## config.mk

```make
export PLATFORM = asap7
export DESIGN_NAME = mem_lane_map
export DESIGN_NICKNAME = d
export VERILOG_FILES = /design/src/rtl/mem_access_unit_pkg.sv /design/src/rtl/mem_lane_map.sv
export SDC_FILE = /design/constraint.sdc
export NUM_CORES = 1
export LEC_CHECK = 0
export BUFFER_PORTS_ARGS = -buffer_cell BUFx2_ASAP7_75t_R
export CAP_MARGIN = 10
export CORE_UTILIZATION = 23
export CORNER = BC
export DETAILED_ROUTE_END_ITERATION = 7
export PLACE_DENSITY = 0.83
export SLEW_MARGIN = 15
export SYNTH_ARGS = -nofsm -noshare
export SYNTH_HDL_FRONTEND = slang
export SYNTH_SLANG_ARGS = --single-unit
```

## constraint.sdc

```tcl
# times in ps, capacitances in fF
create_clock -name vclk -period 80
set_input_delay 0 -clock vclk [all_inputs]
set_output_delay 0 -clock vclk [all_outputs]
set_load 2 [all_outputs]
```

## src/rtl/mem_access_unit_pkg.sv

```systemverilog
// Shared types for the data-memory access stage: access kinds, access sizes and FSM states.
// Also holds the byte-swap helper used between the big-endian CPU word and the little-endian bus.
package mem_access_unit_pkg;

   typedef enum logic [2:0] {
      ACC_WORD = 3'd0,
      ACC_HALF = 3'd1,
      ACC_BYTE = 3'd2,
      ACC_LWL  = 3'd3,
      ACC_LWR  = 3'd4
   } access_t;

   typedef enum logic [1:0] {
      SZ_BYTE = 2'd0,
      SZ_HALF = 2'd1,
      SZ_WORD = 2'd2
   } size_t;

   typedef enum logic [1:0] {
      IDLE  = 2'd0,
      READ  = 2'd1,
      WRITE = 2'd2,
      DONE  = 2'd3
   } mem_state_t;

   function automatic logic [31:0] byteswap32(input logic [31:0] w);
      return {w[7:0], w[15:8], w[23:16], w[31:24]};
   endfunction

   // Partial-word loads (LWL/LWR) always move the whole word; the merge happens upstream.
   function automatic size_t access_size(input access_t kind);
      case (kind)
         ACC_HALF: return SZ_HALF;
         ACC_BYTE: return SZ_BYTE;
         default:  return SZ_WORD;
      endcase
   endfunction

endpackage

```

## src/rtl/mem_lane_map.sv

```systemverilog
// Combinational lane mapping: byteenable, endian swap both ways, misalignment / unsupported flags.
// Byteenable bit k selects CPU byte offset k, which after the swap sits on bus bits [8k+7:8k].
module mem_lane_map
   import mem_access_unit_pkg::*;
(
   input  access_t     kind,
   input  logic [1:0]  offset,
   input  logic        write,
   input  logic [31:0] cpu_wdata,
   input  logic [31:0] bus_rdata,
   output logic [3:0]  byteenable,
   output logic [31:0] bus_wdata,
   output logic [31:0] cpu_rdata,
   output logic        misaligned,
   output logic        unsupported
);

   size_t size;

   assign bus_wdata = byteswap32(cpu_wdata);
   assign cpu_rdata = byteswap32(bus_rdata);

   always_comb begin
      size        = access_size(kind);
      misaligned  = 1'b0;
      unsupported = 1'b0;
      byteenable  = 4'b1111;

      case (kind)
         ACC_WORD: misaligned = (offset != 2'd0);
         ACC_HALF: misaligned = offset[0];
         default:  misaligned = 1'b0;
      endcase

      // Loads always fetch the full word; only stores narrow the lanes.
      if (write) begin
         unsupported = (kind == ACC_LWL) || (kind == ACC_LWR);
         case (size)
            SZ_HALF: byteenable = offset[1] ? 4'b1100 : 4'b0011;
            SZ_BYTE: byteenable = 4'b0001 << offset;
            default: byteenable = 4'b1111;
         endcase
      end
   end

endmodule

```

==> results of run 1 <==
==> through the flow <==
step                      hold WS (ps)  instance area [µm²]  total power (µW)  setup TNS [ps]
after floorplan                  11.16                6.576             126.3               0
after global routing           0.04667                3.922             44.64               0
after global placement         0.04118                3.893             42.20               0
after detailed placement       0.04118                3.893             42.52          -1.952
after CTS                      0.04118                3.922             43.09               0
final                          0.04027                3.922             42.52               0
==> cell usage after synthesis <==
master,instances,share of area
INVx1,4,0.027
OAI21x1,4,0.071
AND2x2,1,0.013
BUFx2,64,0.71
AO21x1,1,0.013
INVx4,1,0.013
OA211x2,4,0.071
OA21x2,1,0.016
AND3x1,5,0.067
==> cells by family (layout without fill, tap and decap cells) <==
family | Yosys count | in the layout | share of synthesized area
simple gates | 6 | 6 | 0.07982
compound gates | 10 | 10 | 0.1707
buf+inv | 69 | 17 | 0.7494
==> worst max-delay path, cell delays in order <==
cell and delay, ps:
BUFx2 16, INVx4 7, OA211x2 26, OAI21x1 9, BUFx2 16
==> routing by layer <==
metal  vias up  global-route usage  wire, µm
M1         101                   -         -
M2         111             0.02147        18
M3          44             0.03062        34
M4          80             0.01288        18
M5          28             0.02387        26
M6           0             0.02506         9
M7           -                   0         0
==> worst max path at each step <==
stage	startpoint	end	slack, ps	depth (start not counted)
after global placement	kind[1]	byteenable[3]	0.7	5
after global routing	kind[0]	byteenable[0]	0.6	5
after floorplan	kind[1]	unsupported	36	3
after CTS	kind[0]	byteenable[0]	3	5
after detailed placement	kind[1]	byteenable[3]	-0.7	5
final	kind[0]	byteenable[0]	4	5
==> placed cells by master, fill, tap and decap left out, drive strengths merged <==
cell type	instances
AND3	5
INV	5
OA211	4
AND2	1
BUF	12
AO21	1
OAI21	4
OA21	1
==> power groups by stage <==
stage	clock network, µW	registers [µW]	logic, µW
2_1_floorplan	0	0	126
3_3_place_gp	0	0	42.2
3_5_place_dp	0	0	42.5
4_1_cts	0	0	43.1
5_1_grt	0	0	44.6
6_report	0	0	42.5
==> final cells by class <==
| type | count | area, µm² | area share |
|---|---|---|---|
| Timing Repair Buffer | 12 | 0.8748 | 0.2230 |
| Multi-Input combinational cell | 16 | 1.662 | 0.4238 |
| Tap cell | 38 | 1.108 | 0.2825 |
| Inverter | 5 | 0.2770 | 0.07063 |
==> reports/qor.yml, run 1 <==
status:
  status: "finished clean"
worst_setup_path:
  cp_max_fo: 6
  start_kind: "input pin"
  worstPathArrival_ps: 76
  crit_required_ps: 80
  path_class: "in -> out"
  crit_path_end_kind: "output port"
pwr:
  swShare: 0.5216
  power.share.sequential: 0
  power_density_mw_per_mm2: 10840
  ir_drop_v: 0.001140
  switchingPower_uw: 22.18
  p_clk_frac: 0
  intPower_uw: 20.34
  combPwrFrac: 1.000
  leakage_uw: 0.002079
grt:
  grt_overflow: 0
  gr-usage-all-layers: 0.02030
  grt_pass1_vias: 347
  grt_pass1_wl_um: 142
  grt_max_degree: 7
cells_and_area:
  fillers: 130
  num-clock-buffers: 0
  area_delta_synth_final_pct: -40.36
  seqCellArea_um2: 0
  nNetsFinal: 105
  diodes: 0
  drive_above_1_share: 0.6364
  fin_util: 0.1445
  instances_no_fill: 71
  seq_cells: 0
floorplan:
  initial_core_util: 0.2422
  fp.dieH_um: 7.346
  placementRows: 19
  die_w_um: 7.346
  die_area_um2: 53.96
  num_io_pins: 140
  core_um2: 27.15
drt:
  totalWireLength_um: 106
  ant_nets: 0
  routedWlPerCell_um: 1.493
  dr_total_vias: 364
  first_pass_iters: 2
  drc: 0
  vias_per_cell: 5.127
  dr.first_iter.drc_count: 3
placement:
  detailed_place_hpwl_um: 91.90
  dp_slack_ps: -0.7468
  place_inst: 71
  place.gp.congestion: 0.4573
  buffer_ports.inserted: 12
sta:
  relSlewSlack: 0.9329
  hold_viol_final: 0
  layout_min_cycle_time_ps: 76.48
  setup_viol: 0
  drv_slew: 0
  worst-slew-pin-transition_ps: 21.48
  fin_crit_sh: 0.9560
  max_freq_mhz: 13080
  timing.final.ws_setup_ps: 3.519
  rsz0062_at_grt: "no"
clock_network:
  cts_resized: 2
  postCtsSetupBuffers: 0
  ctsHoldBuffers: 0
min_path:
  holdPathStages: 0
  min_path_type: "in -> out"
  hold_path.startpoint: "cpu_wdata[3]"
  holdPathEnd: "bus_wdata[27]"
yosys:
  synth_area_um2: 6.576
  synth.avg_cell_area_um2: 0.07736
  syn_inst: 85
  synth_cell_types: 9
  synthesis.nets: 155
  ys_warn_count: 1
  ys_seq_area_frac: 0
run:
  maxCapViolations: 0
(Power assumes the default switching activity.)
==> inputs of run 2 (changes only) <==
--- a/config.mk
+++ b/config.mk
@@ -5,12 +5,11 @@
 export SDC_FILE = /design/constraint.sdc
 export NUM_CORES = 1
 export LEC_CHECK = 0
-export BUFFER_PORTS_ARGS = -buffer_cell BUFx2_ASAP7_75t_R
 export CAP_MARGIN = 10
-export CORE_UTILIZATION = 23
+export CORE_UTILIZATION = 33
 export CORNER = BC
 export DETAILED_ROUTE_END_ITERATION = 7
-export PLACE_DENSITY = 0.83
+export DONT_BUFFER_PORTS = 1
 export SLEW_MARGIN = 15
 export SYNTH_ARGS = -nofsm -noshare
 export SYNTH_HDL_FRONTEND = slang
==> constraint.sdc (replaced) <==
# times in ps, capacitances in fF
create_clock -name vclk -period 80
set_input_delay 0 -clock vclk [all_inputs]
set_output_delay 0 -clock vclk [all_outputs]
set_load 1 [all_outputs]
==> run 2 against run 1 <==
Total power decreased by 43%; wire length decreased by 1.9%; flip-flop and latch count unchanged; sequential share of layout area unchanged; count of clock-buffer cells in the layout unchanged; critical path type unchanged.
==> reports/qor.yml, run 2 (synthesized netlist as in run 1, its figures left out) <==
drt:
  wl_m2_um: 13  # -28%
  wl_m3_um: 29  # -15%
  wl_m4_um: 22  # +22%
  drc: 0  # unchanged
  dr_total_vias: 335  # -8.0%
  ant_nets: 0  # unchanged
  totalWireLength_um: 104  # -1.9%
  routedWlPerCell_um: 1.962  # +31%
  dr.first_iter.drc_count: 9  # +6
  first_pass_iters: 2  # unchanged
  vias_per_cell: 6.321  # +23%
grt:
  gr-usage-all-layers: 0.02476  # +0.004465
  grt_pass1_wl_um: 129  # -9.2%
  grt_max_degree: 7  # unchanged
  grt_pass1_vias: 278  # -20%
  grt_overflow: 0  # unchanged
placement:
  place.gp.congestion: 0.4656  # +1.8%
  detailed_place_hpwl_um: 87.90  # -4.4%
  buffer_ports.inserted: 0  # -12
worst_setup_path:
  crit_path_end_kind: "output port"
  crit_required_ps: 80  # about the same
  slowest_stage: "AND3x1"
  crit_chain: "INVx1, AND3x1, OAI21x1"
  cp_max_fo: 6  # unchanged
  worstPathArrival_ps: 46  # -30 ps
  path_class: "in -> out"
  start_kind: "input pin"
  critical_path.max_stage_delay_ps: 26  # about the same
sta:
  relSlewSlack: 0.9311  # -0.001755
  max_freq_mhz: 21740  # +66%
  setup_tns_ps: 0  # unchanged
  setup_viol: 0  # unchanged
  drv_slew: 0  # unchanged
  hold_viol_final: 0  # unchanged
  worst-slew-pin-transition_ps: 22.04  # +0.5618 ps
  layout_min_cycle_time_ps: 46.00  # -30.48 ps
  rsz0062_at_grt: "no"
  fin_crit_sh: 0.5750  # -0.3810
pwr:
  power_density_mw_per_mm2: 8527  # -21%
  ir_drop_v: 0.0006472  # -43%
  leakage_uw: 0.001309  # -37%
floorplan:
  die_area_um2: 41.77  # -23%
  fp.dieH_um: 6.463  # -12%
  core_um2: 19.13  # -30%
  num_io_pins: 140  # unchanged
  die_w_um: 6.463  # -12%
  initial_core_util: 0.3438  # +0.1015
  placementRows: 16  # -3
cells_and_area:
  num-clock-buffers: 0  # unchanged
  nNetsFinal: 93  # -11%
  fillers: 93  # -28%
  seqCellArea_um2: 0  # unchanged
  layout_common_cells: "5 x AND3x1, 4 x INVx1, 4 x OA211x2, 4 x OAI21x1"
  fin_util: 0.1486  # +0.004160
  final_common_cell: "AND3x1"
  diodes: 0  # unchanged
  area_delta_synth_final_pct: -56.77
  drive_above_1_share: 0.3333  # -0.3030
  seq_cells: 0  # unchanged
clock_network:
  ctsHoldBuffers: 0  # unchanged
  cts_resized: 0  # -2
  postCtsSetupBuffers: 0  # unchanged
min_path:
  holdPathEnd: "bus_wdata[31]"
  min_path_type: "in -> out"
  hold_path.startpoint: "cpu_wdata[7]"
  holdPathStages: 0  # unchanged
run:
  maxCapViolations: 0  # unchanged
status:
  status: "finished clean"
==> run 2: changes by cell type in the layout (fill, tap and decap cells not counted), sizes merged <==
cell	change
BUF	-12
==> run 2: worst max-delay path by stage <==
stage,end,cells after the start,from
CTS,byteenable[2],3,kind[1]
global route,byteenable[2],3,kind[1]
floorplan,unsupported,3,kind[1]
detailed placement,byteenable[2],3,kind[1]
global placement,unsupported,3,kind[1]
finish,byteenable[2],3,kind[1]
==> run 2: cell type report <==
cell class | instances | area [µm²] | area share
Tap cell | 32 | 0.9331 | 0.3282
Multi-Input combinational cell | 16 | 1.648 | 0.5795
Inverter | 5 | 0.2624 | 0.09231
==> run 2: worst max-delay path: cells and delay by family <==
family	cells	cell delay, ps
compound gates	1	10
buf+inv	1	9
simple gates	1	26
==> run 2: metal layers <==
layer	vias up	share of wire	global-route usage
M1	77	-	-
M4	100	0.21	0.01900
M3	34	0.28	0.03446
M6	8	0.058	0.02336
M5	24	0.30	0.04508
M7	-	0	0
M2	92	0.13	0.01696
==> run 2: through the flow <==
| step | hold WS, ps | cell area (µm²) | cells | total power (µW) | setup WS [ps] |
|---|---|---|---|---|---|
| finish | 0.02076 | 2.843 | 53 | 24.24 | 34.00 |
| global route | 0.02406 | 2.843 | 53 | 25.48 | 32.39 |
| CTS | 0.02068 | 2.843 | 53 | 24.56 | 33.87 |
| detailed placement | 0.02068 | 2.843 | 53 | 24.54 | 33.84 |
| global placement | 0.02068 | 2.843 | 53 | 24.32 | 35.31 |
| floorplan | 9.703 | 6.576 | 85 | 99.69 | 37.73 |
==> run 2: where the power goes <==
part	switching (µW)	total (µW)	internal [µW]
Clock	0	0	0
Combinational	12.7	24.2	11.6
Sequential	0	0	0
Total	12.7	24.2	11.6
==> inputs of run 3 (changes only) <==
--- a/config.mk
+++ b/config.mk
@@ -5,6 +5,7 @@
 export SDC_FILE = /design/constraint.sdc
 export NUM_CORES = 1
 export LEC_CHECK = 0
+export ABC_AREA = 1
 export CAP_MARGIN = 10
 export CORE_UTILIZATION = 33
 export CORNER = BC
==> run 3 against run 2 <==
Cell area decreased by 7.2%; combinational power decreased by 11%; area after synthesis shrank 0.90%; total power down 11%; sequential share of layout area stayed put; non-clock buffer count stayed put.
==> reports/qor.yml, run 3 <==
cells_and_area:
  seqCellArea_um2: 0  # unchanged
  multiInputGateArea_um2: 1.560  # -5.3%
  final_common_cell: "OAI21x1"
  nNetsFinal: 89  # -4.3%
  layout_common_cells: "6 x OAI21x1, 3 x AOI21x1, 2 x NOR2x1, 2 x INVx1"
  area_delta_synth_final_pct: -59.51
  fin_util: 0.1397  # -0.008968
  fillers: 90  # -3.2%
  seq_cells: 0  # unchanged
  drive_above_1_share: 0.1765  # -0.1569
  diodes: 0  # unchanged
  num-clock-buffers: 0  # unchanged
grt:
  grt_pass1_wl_um: 115  # -11%
  grt_overflow: 0  # unchanged
  grt_pass1_vias: 240  # -14%
  gr-usage-all-layers: 0.02118  # -0.003589
  grt_max_degree: 7  # unchanged
yosys:
  yosysMostFrequentCell: "BUFx2"
  ys_warn_count: 1  # unchanged
  ys_top_cells_by_count: "64 x BUFx2, 6 x OAI21x1, 3 x AOI21x1"
  ys_seq_area_frac: 0  # unchanged
  synthesis.nets: 152  # -1.9%
  netlist.top_cell.by_area: "BUFx2"
  synth.avg_cell_area_um2: 0.07948  # +2.7%
  synth_cell_types: 10  # +1
  syn_inst: 82  # -3.5%
  synth_area_leaders: "BUFx2 72%, OAI21x1 11%, AOI21x1 5.4%"
  synth_area_um2: 6.517  # -0.90%
  yosysTopAreaCellShare: 0.7159  # +0.006349
pwr:
  power.share.sequential: 0  # unchanged
  p_clk_frac: 0  # unchanged
  power_density_mw_per_mm2: 8169  # -4.2%
  swShare: 0.6378  # +0.1149
  leakage_uw: 0.0009136  # -30%
  intPower_uw: 7.806  # -32%
  switchingPower_uw: 13.75  # +8.5%
  ir_drop_v: 0.0009247  # +43%
  combPwrFrac: 1.000  # about the same
sta:
  max_freq_mhz: 22970  # +5.6%
  fin_crit_sh: 0.5443  # -0.03073
  setup_viol: 0  # unchanged
  hold_viol_final: 0  # unchanged
  rsz0062_at_grt: "no"
  setup_tns_ps: 0  # unchanged
  drv_slew: 0  # unchanged
  worst-slew-pin-transition_ps: 25.01  # +2.969 ps
  relSlewSlack: 0.9218  # -0.009279
  layout_min_cycle_time_ps: 43.54  # -2.459 ps
floorplan:
  die_w_um: 6.444  # -0.29%
  core_um2: 18.90  # -1.2%
  initial_core_util: 0.3449  # +0.001117
  num_io_pins: 140  # unchanged
  placementRows: 16  # unchanged
  fp.dieH_um: 6.444  # -0.29%
  die_area_um2: 41.53  # -0.59%
drt:
  vias_per_cell: 5.837  # -7.7%
  dr.first_iter.drc_count: 4  # -5
  routedWlPerCell_um: 1.816  # -7.4%
  ant_nets: 0  # unchanged
  totalWireLength_um: 89  # -14%
  first_pass_iters: 2  # unchanged
  drc: 0  # unchanged
  dr_total_vias: 286  # -15%
clock_network:
  ctsHoldBuffers: 0  # unchanged
  postCtsSetupBuffers: 0  # unchanged
  cts_resized: 0  # unchanged
run:
  maxCapViolations: 0  # unchanged
worst_setup_path:
  crit_start: "kind[1]"
  start_kind: "input pin"
  path_class: "in -> out"
  crit_path_end_kind: "output port"
  cp_max_fo: 4  # -2
  worstPathArrival_ps: 44  # -2 ps
  crit_required_ps: 80  # about the same
placement:
  detailed_place_hpwl_um: 76.30  # -13%
  buffer_ports.inserted: 0  # unchanged
  place.gp.congestion: 0.5109  # +9.7%
min_path:
  holdPathStages: 0  # unchanged
  min_path_type: "in -> out"
  holdPathEnd: "cpu_rdata[14]"
  hold_path.startpoint: "bus_rdata[22]"
status:
  status: "finished clean"
==> run 3: power groups by stage <==
stage / registers (µW) / logic, µW / clock network (µW)
2_1_floorplan: 0 / 102 / 0
3_3_place_gp: 0 / 21.6 / 0
3_5_place_dp: 0 / 21.8 / 0
4_1_cts: 0 / 21.9 / 0
5_1_grt: 0 / 22.6 / 0
6_report: 0 / 21.6 / 0
==> run 3: layout make-up <==
class                           count  area share
Inverter                            3     0.05525
Multi-Input combinational cell     14      0.5912
Tap cell                           32      0.3536
==> run 3: per-stage QoR <==
stage	instances	hold WS [ps]	total power (µW)	setup slack, ps	cell area [µm²]
2_1_floorplan	82	5.546	102.0	26.25	6.517
3_3_place_gp	49	0.02068	21.56	36.91	2.639
3_5_place_dp	49	0.02068	21.82	35.95	2.639
4_1_cts	49	0.02068	21.85	35.89	2.639
5_1_grt	49	0.02407	22.59	33.94	2.639
6_report	49	0.02014	21.56	36.46	2.639
==> run 3: critical path, stage by stage <==
cell	delay (ps)
AOI21x1	8
INVx2	8
NOR2x2	14
OAI21x1	12
==> run 3: layer usage <==
metal  GRT usage  wire, µm
M5       0.03106        23
M7             0         0
M6       0.02336         4
M4       0.02121        25
M3       0.01761        15
M2       0.02857        19
==> run 3: worst max path at each step <==
stage / endpoint / slack, ps / cells past startpoint
3_3_place_gp: byteenable[1] / 37 / 4
2_1_floorplan: byteenable[0] / 26 / 5
3_5_place_dp: byteenable[1] / 36 / 4
4_1_cts: byteenable[1] / 36 / 4
5_1_grt: byteenable[1] / 34 / 4
6_report: byteenable[2] / 36 / 4
==> run 3: kinds of logic (layout without fill, tap and decap cells) <==
| group | Yosys count | in the layout | share of synthesized area |
|---|---|---|---|
| simple gates | 4 | 4 | 0.06264 |
| buf+inv | 68 | 3 | 0.7606 |
| compound gates | 10 | 10 | 0.1767 |
